==> config.mk <==
export PLATFORM = asap7
export DESIGN_NAME = frame_rx_flat
export DESIGN_NICKNAME = d
export VERILOG_FILES = /design/src/rtl/frame_rx_pkg.sv /design/src/rtl/frame_rx_if.sv /design/src/rtl/frame_rx_hold.sv /design/src/rtl/frame_rx.sv /design/src/flat_wrapper.sv
export SDC_FILE = /design/constraint.sdc
export NUM_CORES = 1
export LEC_CHECK = 0
export BUFFER_PORTS_ARGS = -buffer_cell BUFx2_ASAP7_75t_R
export CORE_MARGIN = 1
export CORE_UTILIZATION = 62
export CORNER = WC
export CTS_CLUSTER_SIZE = 25
export DETAILED_ROUTE_END_ITERATION = 10
export PLACE_DENSITY_LB_ADDON = 0.05
export SETUP_SLACK_MARGIN = 40.0
export SLEW_MARGIN = 0
export SYNTH_ARGS = -nofsm -noshare
export SYNTH_HDL_FRONTEND = slang
export SYNTH_SLANG_ARGS = --single-unit
export TNS_END_PERCENT = 50
==> constraint.sdc <==
# times in ps, capacitances in fF
create_clock -name clk -period 930 [get_ports clk]
set_input_delay 186 -clock clk [delete_from_list [all_inputs] [get_ports clk]]
set_output_delay 186 -clock clk [all_outputs]
set_load 1 [all_outputs]
==> src/rtl/frame_rx_pkg.sv <==
// Shared types and code/geometry helpers for the frame_rx serial receiver.
package frame_rx_pkg;

  typedef enum logic [1:0] {SCAN, IDLE, DATA, CHECK} state_e;

  localparam int unsigned MaxChunk = 256;

  function automatic int unsigned chunk_len(int unsigned lines, int unsigned cpc);
    return lines * cpc;
  endfunction

  function automatic int unsigned chunks_per_frame(int unsigned length, int unsigned clen);
    return (length + clen - 1) / clen;
  endfunction

  function automatic int unsigned length_pad(int unsigned length, int unsigned clen);
    return chunks_per_frame(length, clen) * clen;
  endfunction

  function automatic logic [MaxChunk-1:0] lane_ones(int unsigned lines);
    return (MaxChunk'(1) << lines) - MaxChunk'(1);
  endfunction

  // Oldest clock ends up in the MSBs, matching the receive shift direction.
  function automatic logic [MaxChunk-1:0] idle_code(int unsigned lines, int unsigned cpc);
    logic [MaxChunk-1:0] c;
    c = '0;
    for (int unsigned k = 0; k < cpc; k++) begin
      c = c << lines;
      if (k < cpc / 2) c = c | lane_ones(lines);
    end
    return c;
  endfunction

  function automatic logic [MaxChunk-1:0] start_code(int unsigned lines, int unsigned cpc);
    logic [MaxChunk-1:0] c;
    c = '0;
    for (int unsigned k = 0; k < cpc; k++) begin
      c = c << lines;
      if (k % 2 == 0) c = c | lane_ones(lines);
    end
    return c;
  endfunction

endpackage

==> src/rtl/frame_rx_if.sv <==
// Valid/ready frame output bundle between frame_rx and its consumer.
interface frame_rx_if #(
  parameter int unsigned LENGTH = 128
);
  logic [LENGTH-1:0] m_data;
  logic              m_valid;
  logic              m_ready;

  modport master (output m_data, output m_valid, input m_ready);
  modport slave  (input m_data, input m_valid, output m_ready);
endinterface

==> src/rtl/frame_rx_hold.sv <==
// Single-entry valid/ready holding register; drops and flags frames arriving while full.
module frame_rx_hold
  import frame_rx_pkg::*;
#(
  parameter int unsigned LENGTH = 128,
  parameter int unsigned CNT_W  = 16
) (
  input  logic              clk,
  input  logic              rst,
  input  logic              load,
  input  logic [LENGTH-1:0] data,
  frame_rx_if.master        m,
  output logic              overflow,
  output logic [CNT_W-1:0]  frame_cnt
);

  logic              valid_q;
  logic              overflow_q;
  logic [LENGTH-1:0] data_q;
  logic [CNT_W-1:0]  cnt_q;
  logic              free;

  // A same-cycle handshake frees the slot for the incoming frame.
  assign free = !valid_q || m.m_ready;

  always_ff @(posedge clk) begin
    if (rst) begin
      valid_q    <= 1'b0;
      overflow_q <= 1'b0;
      data_q     <= '0;
      cnt_q      <= '0;
    end else begin
      overflow_q <= load && !free;
      if (load && free) begin
        valid_q <= 1'b1;
        data_q  <= data;
        cnt_q   <= cnt_q + 1'b1;
      end else if (valid_q && m.m_ready) begin
        valid_q <= 1'b0;
      end
    end
  end

  assign m.m_valid = valid_q;
  assign m.m_data  = data_q;
  assign overflow  = overflow_q;
  assign frame_cnt = cnt_q;

endmodule

==> src/rtl/frame_rx.sv <==
// Multi-lane serial frame receiver with header-based alignment and lock qualification.
// Define FRAME_CHECK_EN to append and verify an XOR check chunk after each payload.
module frame_rx
  import frame_rx_pkg::*;
#(
  parameter int unsigned LENGTH        = 128,
  parameter int unsigned LINES         = 3,
  parameter int unsigned CLK_PER_CHUNK = 4,
  parameter int unsigned LOCK_COUNT    = 4,
  parameter int unsigned CNT_W         = 16
) (
  input  logic             clk,
  input  logic             rst,
  input  logic [LINES-1:0] d,
  output logic             rx_locked,
  output logic             rx_err,
  frame_rx_if.master       m,
  output logic             overflow,
  output logic             check_err,
  output logic [CNT_W-1:0] frame_cnt,
  output logic [CNT_W-1:0] err_cnt
);

  localparam int unsigned CLEN   = chunk_len(LINES, CLK_PER_CHUNK);
  localparam int unsigned NCHUNK = chunks_per_frame(LENGTH, CLEN);
  localparam int unsigned LPAD   = length_pad(LENGTH, CLEN);
  localparam int unsigned PW     = (CLK_PER_CHUNK > 1) ? $clog2(CLK_PER_CHUNK) : 1;
  localparam int unsigned IW     = $clog2(NCHUNK + 1);

  localparam logic [CLEN-1:0] IDLE_CODE  = CLEN'(idle_code(LINES, CLK_PER_CHUNK));
  localparam logic [CLEN-1:0] START_CODE = CLEN'(start_code(LINES, CLK_PER_CHUNK));

  state_e            state_q;
  logic [CLEN-1:0]   chunk_q;
  logic [PW-1:0]     phase_q;
  logic [7:0]        good_q;
  logic [IW-1:0]     idx_q;
  logic              frame_ok_q;
  logic              locked_q;
  logic [LPAD-1:0]   acc_q;
  logic [LPAD-1:0]   acc_next;
  logic [CNT_W-1:0]  err_cnt_q;
  logic [CNT_W-1:0]  err_inc;
  logic [7:0]        good_inc;
  logic              boundary;
  logic              is_idle;
  logic              is_start;
  logic              last_chunk;
  logic              done;
  logic [LENGTH-1:0] done_data;
`ifdef FRAME_CHECK_EN
  logic [CLEN-1:0]   xor_q;
  logic              check_err_q;
`endif

  assign boundary   = phase_q == PW'(CLK_PER_CHUNK - 1);
  assign is_idle    = chunk_q == IDLE_CODE;
  assign is_start   = chunk_q == START_CODE;
  assign last_chunk = idx_q == IW'(NCHUNK - 1);
  assign acc_next   = (acc_q << CLEN) | LPAD'(chunk_q);
  assign err_inc    = (err_cnt_q == '1) ? err_cnt_q : err_cnt_q + 1'b1;
  assign good_inc   = (good_q == 8'hFF) ? good_q : good_q + 8'd1;

  always_ff @(posedge clk) begin
    if (rst) begin
      state_q     <= SCAN;
      chunk_q     <= '0;
      phase_q     <= '0;
      good_q      <= '0;
      idx_q       <= '0;
      frame_ok_q  <= 1'b0;
      locked_q    <= 1'b0;
      acc_q       <= '0;
      err_cnt_q   <= '0;
`ifdef FRAME_CHECK_EN
      xor_q       <= '0;
      check_err_q <= 1'b0;
`endif
    end else begin
      chunk_q <= (chunk_q << LINES) | CLEN'(d);
      phase_q <= boundary ? '0 : phase_q + 1'b1;
`ifdef FRAME_CHECK_EN
      check_err_q <= 1'b0;
`endif
      if (state_q != SCAN && good_q >= 8'(LOCK_COUNT)) locked_q <= 1'b1;

      unique case (state_q)
        SCAN: begin
          // Sliding search: a match defines the chunk boundary from here on.
          if (is_idle || is_start) begin
            phase_q    <= '0;
            good_q     <= 8'd1;
            locked_q   <= 1'b0;
            frame_ok_q <= 1'b0;
            idx_q      <= '0;
            acc_q      <= '0;
`ifdef FRAME_CHECK_EN
            xor_q      <= '0;
`endif
            state_q    <= is_start ? DATA : IDLE;
          end
        end
        IDLE: begin
          if (boundary) begin
            if (is_idle || is_start) begin
              good_q <= good_inc;
              if (is_start) begin
                state_q    <= DATA;
                frame_ok_q <= locked_q;
                idx_q      <= '0;
                acc_q      <= '0;
`ifdef FRAME_CHECK_EN
                xor_q      <= '0;
`endif
              end
            end else begin
              state_q   <= SCAN;
              locked_q  <= 1'b0;
              good_q    <= '0;
              err_cnt_q <= err_inc;
            end
          end
        end
        DATA: begin
          if (boundary) begin
            acc_q <= acc_next;
            idx_q <= idx_q + 1'b1;
`ifdef FRAME_CHECK_EN
            xor_q <= xor_q ^ chunk_q;
            if (last_chunk) state_q <= CHECK;
`else
            if (last_chunk) state_q <= IDLE;
`endif
          end
        end
`ifdef FRAME_CHECK_EN
        CHECK: begin
          if (boundary) begin
            state_q <= IDLE;
            if (frame_ok_q && chunk_q != xor_q) begin
              check_err_q <= 1'b1;
              err_cnt_q   <= err_inc;
            end
          end
        end
`endif
        default: state_q <= SCAN;
      endcase
    end
  end

  // Frames that started while unlocked are received but never handed to the holding register.
  always_comb begin
    done      = 1'b0;
`ifdef FRAME_CHECK_EN
    done_data = acc_q[LENGTH-1:0];
    if (state_q == CHECK && boundary && frame_ok_q && chunk_q == xor_q) done = 1'b1;
`else
    done_data = acc_next[LENGTH-1:0];
    if (state_q == DATA && boundary && last_chunk && frame_ok_q) done = 1'b1;
`endif
  end

  frame_rx_hold #(
    .LENGTH (LENGTH),
    .CNT_W  (CNT_W)
  ) u_hold (
    .clk       (clk),
    .rst       (rst),
    .load      (done),
    .data      (done_data),
    .m         (m),
    .overflow  (overflow),
    .frame_cnt (frame_cnt)
  );

  assign rx_locked = locked_q;
  assign rx_err    = state_q == SCAN;
  assign err_cnt   = err_cnt_q;
`ifdef FRAME_CHECK_EN
  assign check_err = check_err_q;
`else
  assign check_err = 1'b0;
`endif

endmodule
==> src/flat_wrapper.sv <==
// flat-port wrapper written by rule: the top's interface ports become plain ports
module frame_rx_flat import frame_rx_pkg::*;
#(
  parameter int unsigned LENGTH        = 128,
  parameter int unsigned LINES         = 3,
  parameter int unsigned CLK_PER_CHUNK = 4,
  parameter int unsigned LOCK_COUNT    = 4,
  parameter int unsigned CNT_W         = 16
)
  (clk, rst, d, rx_locked, rx_err, overflow, check_err, frame_cnt, err_cnt, m_m_data, m_m_valid, m_m_ready);
  frame_rx_if #(.LENGTH(LENGTH)) m_i ();
  input  logic clk;
  input  logic rst;
  input  logic [LINES-1:0] d;
  output logic rx_locked;
  output logic rx_err;
  output logic overflow;
  output logic check_err;
  output logic [CNT_W-1:0] frame_cnt;
  output logic [CNT_W-1:0] err_cnt;
  output wire logic [$bits(m_i.m_data)-1:0] m_m_data;
  output wire logic [$bits(m_i.m_valid)-1:0] m_m_valid;
  input wire logic [$bits(m_i.m_ready)-1:0] m_m_ready;
  assign m_m_data = m_i.m_data;
  assign m_m_valid = m_i.m_valid;
  assign m_i.m_ready = m_m_ready;
  frame_rx #(.LENGTH(LENGTH), .LINES(LINES), .CLK_PER_CHUNK(CLK_PER_CHUNK), .LOCK_COUNT(LOCK_COUNT), .CNT_W(CNT_W)) u_core (.clk(clk), .rst(rst), .d(d), .rx_locked(rx_locked), .rx_err(rx_err), .m(m_i), .overflow(overflow), .check_err(check_err), .frame_cnt(frame_cnt), .err_cnt(err_cnt));
endmodule
==> results by stage, run 1 <==
Synthesis:
- In the synthesized netlist the async set-or-reset flop fraction comes to 0%.
- For this run, the number of Yosys warnings is 1.
- When the netlist entered floorplanning its net count stood at 1697.
- The average size of a mapped cell is 0.120 sq um.
- Yosys attributes the largest share of cell area to DFFHQNx1_ASAP7_75t_R 44%, BUFx2_ASAP7_75t_R 8.7%, OA211x2_ASAP7_75t_R 7.6%, INVx1_ASAP7_75t_R 6.7%, OA21x2_ASAP7_75t_R 6.2%.
- Sequential cells were found to cover 44.2% of the synthesized design area.
- The number of instances in the synthesized netlist is 1691.
- The proportion of netlist area held by the largest area contributor is 44.2%.
- The biggest area contributor in the post-synthesis netlist is DFFHQNx1_ASAP7_75t_R.
- After synthesis the cells add up to 203 sq um.
- In the synthesized netlist the dominant register cell turns out to be DFFHQNx1_ASAP7_75t_R.
- Synthesis instantiated 32 different standard cells from the library.
- Counting flops and latches in the post-synthesis netlist gives 308.

Pwr:
- For this design the ratio of total power to cell area is 2620 nW/um^2.
- In this run the static leakage power is 3110 nW.
- The total power is 0.556 mW.
- The worst vdd rail ir drop is 797 uV.

Global routing:
- The all-layer global routing usage is 10.1%.
- The pin count of the biggest net entering global routing is 117.
- After global routing the overflow that remains totals 0.
- The via count of the first global-routing pass is 11.6k.
- The first global-routing pass estimated 5580 um of wire.

Setup path:
- The endpoint identified for the worst register-to-register timing path is u_core.u_hold.frame_cnt[9].
- The largest incremental delay on the critical path is 138 ps.
- Along the worst path, the maximum fanout reaches 73.
- Data arrives at the worst endpoint at 838 ps.
- For this design, the slowest cell found on the critical path is BUFx3_ASAP7_75t_R.
- The critical path in this run is classified as reg -> reg.
- The family with the most delay on the worst path is simple AND/OR/NAND/NOR gates.
- The worst setup path is captured at a flip-flop.
- The critical path goes through OR2x2 > BUFx3 > OR3x1 > OR4x1 > OR4x1 > XNOR2x2 > AND2x2.
- The startpoint type of the worst setup path is a flip-flop.
- For flop-to-flop paths, the worst setup slack is 204 ps.
- By instance count, the cell type seen most on the critical path is OR4x1_ASAP7_75t_R.
- The cell count of the worst reg-to-reg path is 7.
- The startpoint of the worst register-to-register path is u_core.phase_q[0].
- The required time reported for the critical path endpoint is 1042 ps.
- The number of buffers and inverters on the critical path is 1.

Hold path:
- The source of the worst hold timing path is d[2].
- The worst hold path terminates at u_core.chunk_q[2].
- The class of the tightest hold or removal check is in -> reg.
- The hold-critical path depth is 2.

Placed design:
- Routability-driven placement finished with a final weighted congestion of 0.538.
- The count of buffers added on input and output ports is 169.
- The placed wire-length estimate after detailed placement is 2270 um.

Clock network:
- CTS built an H-tree with a depth of 2.
- The cell sitting at the root of the clock tree is a BUFx4_ASAP7_75t_R.
- The number of setup buffers added after CTS is 0.
- Once the clock tree was built, the resizer swapped 0 gates to a different size.
- The buffer levels on the longest clock path is 3.
- The clock net in this run drives a total of 308 sinks.
- The CTS tree is built.
- The clock-pin transition on the worst setup and hold timing paths is 22 ps.
- The clock reaches the later pin of the worst-skew pair after 137 ps.
- After clock tree synthesis, the flow added hold-fix buffers numbering 0.
- The CTS buffer count is 37.

Die:
- The die width is 20.1 um.
- The vertical extent of the die is 20.1 um.
- The boundary pin count is 171.
- The count of standard-cell rows is 66.
- The total area inside the core boundary comes to 321 sq um.
- The full die area is 404 sq um.
- The initial core utilization is 63.2%.

Route:
- The routed wire length is 3470 um.
- Dividing the detail-routed wire length by the instance count gives 1.91 um.
- The final antenna-violating net count is 0.
- The first detailed-routing pass took 4 iterations.
- For this block, the via count after detailed routing is 12.7k.
- The iteration-0 DRC count of the detailed router is 373.
- The via density per instance is 6.95.
- For this run, design rule violations remaining after detail routing come to 0.

Timing:
- The number of max-slew violations in the final report is 0.
- For this run, the top clock speed supported by timing is 1.38 GHz.
- The portion of the clock cycle consumed by the worst path in the final layout is 78.1%.
- Across the routed clock network, the largest skew measured is 11.3 ps.
- The pin slew with the least headroom to its limit is 263 ps.
- The count of final hold-check violations is 0.
- Setup repair after global routing left no endpoint under its margin.
- Headroom to the max-slew limit came out at 17.8%.
- For the final routed database, the setup TNS stands at 0 ps.
- Hold timing on the final database bottoms out at a slack of 80.9 ps.
- Counting I/O delays and the setup requirement, the final critical path takes 726 ps.
- The number of endpoints failing setup at the final stage is 0.

Layout:
- Registers take 89.8 sq um.
- The most common library cell in the layout ignoring fill and taps is INVx1_ASAP7_75t_R.
- The total of fill cells in the finished design is 1819.
- The number of nets in the layout is 1676.
- Measured on the finished design, the core utilization comes to 66.0%.
- The number of antenna diodes in the final layout is 0.
- The library cells used most frequently in the layout, excluding fill and tap cells, are 310 x INVx1_ASAP7_75t_R, 308 x DFFHQNx1_ASAP7_75t_R, 180 x BUFx2_ASAP7_75t_R.
- Summing all multi-input logic gate instances after layout gives 81.9 sq um.
- The fraction of layout instances using a drive strength above 1 is 32.9%.
- The area overhead of the layout relative to synthesis is 4.52%.

Status:
- The flow ran to the end, and the final reports show no timing, DRC or antenna violations.

Run:
- The max-cap violation count is 0.
-- where the power goes --
part           total (mW)  internal (mW)  switching [mW]
Sequential          0.311          0.310        0.000912
Clock               0.233          0.130           0.103
Combinational      0.0118        0.00162         0.00799
-- final cells by class --
type	count	area share (%)
clock buffer	57	3.95
clock inverter	1	0.0343
inverter	311	6.43
multi-input combinational	828	38.6
sequential	308	42.3
tap	132	1.81
tie	1	0.0206
timing repair buffer	183	6.85
-- logic make-up after synthesis --
kind of cell	synth area share (%)
and+or+nand+nor	22.2
xor gates and xnor gates	1.27
DFF	44.2
AOI/OAI and AO/OA	16.9
other	0.0215
buffers and inverters	15.4
-- flip-flops by register name, indices dropped and copies added, names as in the netlist --
signal                   flops
u_core.acc_q               116
u_core.chunk_q              12
u_core.err_cnt              16
u_core.frame_ok_q            1
u_core.good_q                8
u_core.idx_q                 4
u_core.phase_q               2
u_core.rx_locked             1
u_core.state_q               2
u_core.u_hold.frame_cnt     16
u_core.u_hold.m.m_data     128
u_core.u_hold.m.m_valid      1
u_core.u_hold.overflow       1
-- worst max-delay path by stage --
stage	from	end	slack (ps)	cells after the start
final	u_core.phase_q[0]	u_core.u_hold.frame_cnt[9]	204	7
after global routing	u_core.phase_q[0]	u_core.u_hold.frame_cnt[9]	184	7
after CTS	u_core.phase_q[0]	u_core.u_hold.m.m_data[67]	220	6
after detailed placement	u_core.phase_q[0]	u_core.u_hold.m.m_data[62]	222	6
after global placement	u_core.phase_q[0]	u_core.u_hold.frame_cnt[9]	234	7
after floorplan	u_core.phase_q[0]	u_core.u_hold.frame_cnt[5]	397	7
-- Yosys cell counts, drive strengths merged, types with 14 or more instances --
cell type and n:
INV 311, OR4 15, XNOR2 15, OAI21 14, NAND2 137, NOR2 136, OA211 133, AND3 15
AND2 25, OR3 140, OA21 124, BUF 243, AO21 14, DFFHQN 308
-- metal layers --
layer  track usage (%)  routed length (um)  up-vias
M3                19.5                1640      570
M4                2.52                 263      136
M2                25.2                1470     6745
M7                   0                   0        -
M1                   -                   -     5203
M5                2.17                  97        0
M6                   0                   0        0
-- stage by stage --
step | area, sq um | instances | worst slack, ps
6_report | 212 | 1821 | 204
5_1_grt | 212 | 1821 | 184
4_1_cts | 211 | 1819 | 220
3_5_place_dp | 203 | 1761 | 222
3_3_place_gp | 203 | 1761 | 234
2_1_floorplan | 203 | 1691 | 397
Note: power is estimated with default switching activity, not from simulation.
==> run 2, diff against run 1 <==
--- a/config.mk
+++ b/config.mk
@@ -5,9 +5,10 @@
 export SDC_FILE = /design/constraint.sdc
 export NUM_CORES = 1
 export LEC_CHECK = 0
+export ABC_AREA = 1
 export BUFFER_PORTS_ARGS = -buffer_cell BUFx2_ASAP7_75t_R
 export CORE_MARGIN = 1
-export CORE_UTILIZATION = 62
+export CORE_UTILIZATION = 54
 export CORNER = WC
 export CTS_CLUSTER_SIZE = 25
 export DETAILED_ROUTE_END_ITERATION = 10
==> constraint.sdc (replaced) <==
# times in ps, capacitances in fF
create_clock -name clk -period 630 [get_ports clk]
set_input_delay 126 -clock clk [delete_from_list [all_inputs] [get_ports clk]]
set_output_delay 126 -clock clk [all_outputs]
set_load 1 [all_outputs]
==> results by stage, run 2 <==
Pwr:
- The clock network power share is 41.6% (-0.2 points).
- The cell internal power dissipation was 0.685 mW (+55%).
- The sequential cell fraction of total power was 51.0% (-5.0 points).
- The leakage power summed over all cells is 3250 nW (+4.6%).
- The switching portion of total power was 23.8% (+3.8 points).
- The combinational share of power is 7.4% (+5.3 points).
- The total power per unit cell area was 3570 nW/um^2 (+36%).
- The worst vdd rail ir drop is 1580 uV (+98%).
- The power dissipated by switching net loads came to 0.215 mW (+93%).

Timing:
- The post-layout minimum cycle time is 562 ps (-164 ps).
- The final clock skew was 13.2 ps (+1.90 ps).
- The pin slew with the least headroom to its limit came to 333 ps (+69.6 ps).
- The number of endpoints failing setup at the final stage came to 0 (unchanged).
- The portion of the clock cycle consumed by the worst path in the final layout is 89.3% (+11 points).
- The maximum frequency from static timing analysis is 1.78 GHz (+29%).
- The final worst-path setup slack came to 67.7 ps (-136 ps).
- The number of max-slew violations in the final report is 33 (+33).
- The normalized max-slew margin came to -3.97% (-22 points).
- The worst hold slack after final layout was 26.1 ps (-54.8 ps).
- The count of final hold-check violations is 0 (unchanged).
- Setup repair after global routing left no endpoint under its margin.
- The aggregate negative setup slack is 0 ps (unchanged).

Clock network:
- The CTS buffer count is 40 (+8.1%).
- The worst-skew pair later-pin latency came to 149 ps (+12 ps).
- The CTS tree is built.
- The H-tree depth came to 2 (unchanged).
- The buffer levels on the longest clock path was 3 (unchanged).
- The clock-pin transition on the worst setup and hold timing paths is 23 ps (about the same).
- The number of setup buffers added after CTS is 0 (unchanged).
- The buffer cell driving the clock tree root is BUFx4_ASAP7_75t_R.
- The number of sinks on the clock net is 308 (unchanged).

Setup path:
- The worst setup path is captured at a flip-flop.
- Following the worst setup path forward leads to its endpoint at u_core.acc_q[88].
- The startpoint type of the worst setup path is a flip-flop.
- The worst reg-to-reg setup slack is 68 ps (-136 ps).
- The required time reported for the critical path endpoint came to 742 ps (-300 ps).
- The critical path starts at u_core.chunk_q[8].
- The startpoint identified for the worst register-to-register timing path is u_core.chunk_q[8].
- The critical-path cell with the highest stage delay is DFFHQNx1_ASAP7_75t_R.
- The largest incremental delay on the critical path is 113 ps (-24 ps).
- The cell count of the worst reg-to-reg path is 11 (+4).
- The worst setup path is of the reg -> reg kind.
- The largest fanout of any net on the critical path came to 50 (-32%).
- Traced cell by cell, the critical path runs through INVx1 > NAND2x1 > NOR2x2 > NAND2x2 > NOR2x2 > INVx2 > NAND2x2 > AOI21x1 > BUFx5 > OAI21x1 > AOI21x1.
- The worst path arrival time came to 674 ps (-164 ps).
- The endpoint identified for the worst register-to-register timing path is u_core.acc_q[88].

Synthesis:
- The biggest area contributor in the post-synthesis netlist is DFFHQNx1_ASAP7_75t_R.
- The sequential-to-total area share from yosys stat was 38.5% (-5.7 points).
- The number of warnings printed during yosys synthesis is 1 (unchanged).
- The mapped cell area came to 233 sq um (+15%).
- The commonest cells after synthesis are 312 x INVx1_ASAP7_75t_R, 308 x DFFHQNx1_ASAP7_75t_R, 294 x AOI21x1_ASAP7_75t_R, 142 x OA21x2_ASAP7_75t_R.
- The async set-reset flop share out of synthesis is 0% (unchanged).
- The proportion of netlist area held by the largest area contributor is 38.5% (-5.7 points).
- The most used flip-flop cell after synthesis is DFFHQNx1_ASAP7_75t_R.
- The average size of a mapped cell is 0.129 sq um (+7.4%).
- Ranked by total cell area, the synthesized netlist is headed by DFFHQNx1_ASAP7_75t_R 39%, AOI21x1_ASAP7_75t_R 15%, NAND3x1_ASAP7_75t_R 8.8%, OAI21x1_ASAP7_75t_R 6.9%, OA21x2_ASAP7_75t_R 6.2%.
- The number of different library cells in the post-synthesis netlist was 32 (unchanged).
- Among all cell types in the netlist, the one instantiated most often is INVx1_ASAP7_75t_R.
- The number of storage elements in the synthesis netlist came to 308 (unchanged).
- The number of instances in the synthesized netlist is 1808 (+6.9%).
- The post-synthesis net count was 1814 (+6.9%).

Die:
- The vertical extent of the die was 22.8 um (+13%).
- The die width is 22.8 um (+13%).
- The initial core utilization was 54.8% (-8.4 points).
- The placeable core area was 426 sq um (+32%).
- The count of standard-cell rows is 76 (+15%).
- The boundary pin count was 171 (unchanged).
- The full die area was 519 sq um (+29%).

Route:
- The residual DRC count is 0 (unchanged).
- The sum of M3 wire segment lengths after detailed routing is 2130 um (+29%).
- The routed wire length came to 4400 um (+27%).
- The number of search-and-repair iterations in the first detailed-routing pass is 5 (+1).
- The final antenna-violating net count is 0 (unchanged).
- The M4 routed wirelength is 271 um (+3.0%).
- The average wire per standard cell is 2.09 um (+9.8%).
- The total routed wire length on the M2 layer is 1850 um (+26%).
- The via density per instance is 7.06 (+1.6%).
- The number of vias in the routed layout is 14.8k (+17%).
- The iteration-0 DRC count of the detailed router is 344 (-7.8%).

Layout:
- The fraction of layout instances using a drive strength above 1 is 25.2% (-7.8 points).
- The combined area of the multi-input logic cells came to 117 sq um (+43%).
- The antenna diode count is 0 (unchanged).
- The flip-flop count of the largest register, all copies and words added is 128 (unchanged).
- The register area is 89.8 sq um (about the same).
- The number of nets in the layout was 1928 (+15%).
- The area overhead of the layout relative to synthesis is 8.49%.
- Leaving out fill and tap cells, the most frequent cells in the layout are 312 x INVx1_ASAP7_75t_R, 307 x DFFHQNx1_ASAP7_75t_R, 294 x AOI21x1_ASAP7_75t_R.
- The total of fill cells in the finished design is 2345 (+29%).
- The library cell used most frequently in the layout, excluding fill and tap cells, is INVx1_ASAP7_75t_R.
- The final non-filler cell total is 2100 (+15%).

Placed design:
- The placed wire-length estimate after detailed placement is 3040 um (+34%).
- The number of buffers added on ports is 169 (unchanged).
- The number of cells after detailed placement was 2029 (+15%).
- The final RePlAce weighted congestion is 0.549 (+2.1%).
- The pre-CTS setup slack was 70.5 ps (-151 ps).

Run:
- The max-cap violation count is 0 (unchanged).

Global routing:
- The via count of the first global-routing pass is 13.7k (+18%).
- The all-layer global routing usage came to 10.3% (+0.17 points).
- The global-route congestion overflow total is 0 (unchanged).
- The global-route wire length before repair was 7030 um (+26%).
- The pin count of the biggest net entering global routing is 106 (-9.4%).

Hold path:
- The class of the tightest hold or removal check is in -> reg.

Status:
- The final reports fail on max-slew violations.
- The run finished, with violations left.
-- run 2: cell types whose count changed in the layout (fill, tap and decap cells not counted), sizes merged, moves of 20 or more --
cell,change
AND3,+124
AOI21,+285
BUF,+46
NAND2,-81
NAND3,+129
NOR2,-68
OA211,-133
OAI21,+123
OR3,-139
XOR2,+20
-- run 2: area by class of cell --
| cell class | count | area share, % |
|---|---|---|
| inverter | 320 | 5.62 |
| timing repair buffer | 220 | 7.12 |
| tie | 1 | 0.0173 |
| sequential | 308 | 35.5 |
| clock inverter | 2 | 0.0576 |
| clock buffer | 66 | 3.72 |
| multi-input combinational | 1031 | 46.2 |
| tap | 152 | 1.75 |
-- run 2: worst max-delay path: cells and delay by family (launching register included) --
| kind | cells | cell delay, ps |
|---|---|---|
| buffers and inverters | 3 | 143 |
| AOI/OAI and AO/OA | 3 | 95 |
| DFF | 1 | 113 |
| and+or+nand+nor | 5 | 134 |
-- run 2: layer usage --
layer,GRT usage [%],vias to the layer above,share of wire [%]
M7,0,-,0
M6,0,0,0
M5,2.38,0,3.3
M4,3.03,155,6.2
M3,19.8,458,48
M2,25.1,8131,42
M1,-,6083,-
-- run 2: through the flow --
step                util, %  total power [mW]  area (sq um)
finish                 59.5             0.903           253
global route           59.5             0.929           253
CTS                    59.4             0.908           253
detailed placement     57.2             0.542           243
global placement       57.2             0.542           243
floorplan                 -             0.538           233
-- run 2: cells by family (layout without fill, tap and decap cells) --
group,after synthesis,after routing,share of synthesized area (%)
AO/OA/AOI/OAI,587,587,28.3
XOR/XNOR,22,22,1.51
buffers and inverters,468,608,11.3
flip-flops,308,308,38.5
other,1,1,0.0188
AND/OR/NAND/NOR,422,422,20.3
-- run 2: worst min path at each step --
stage,from,to,slack (ps),depth (start not counted)
6_report,m_m_ready,u_core.u_hold.overflow,26,3
5_1_grt,m_m_ready,u_core.u_hold.overflow,11,3
4_1_cts,d[2],u_core.chunk_q[2],0.4,2
3_5_place_dp,u_core.good_q[7],u_core.good_q[7],79,1
3_3_place_gp,u_core.err_cnt[4],u_core.err_cnt[4],78,1
2_1_floorplan,u_core.good_q[7],u_core.good_q[7],76,1
-- run 2: power by group through the flow --
stage	logic [mW]	registers, mW	clock network (mW)
final	0.0671	0.460	0.376
after global routing	0.0701	0.460	0.399
after CTS	0.0665	0.460	0.382
after detailed placement	0.0665	0.476	0
after global placement	0.0662	0.476	0
after floorplan	0.0629	0.475	0
-- run 2: repair_timing --
action,CTS,global route
hold endpoints to repair,0,3
hold buffers,0,3
gates resized for setup,0,4
endpoints found under the setup margin,0,53
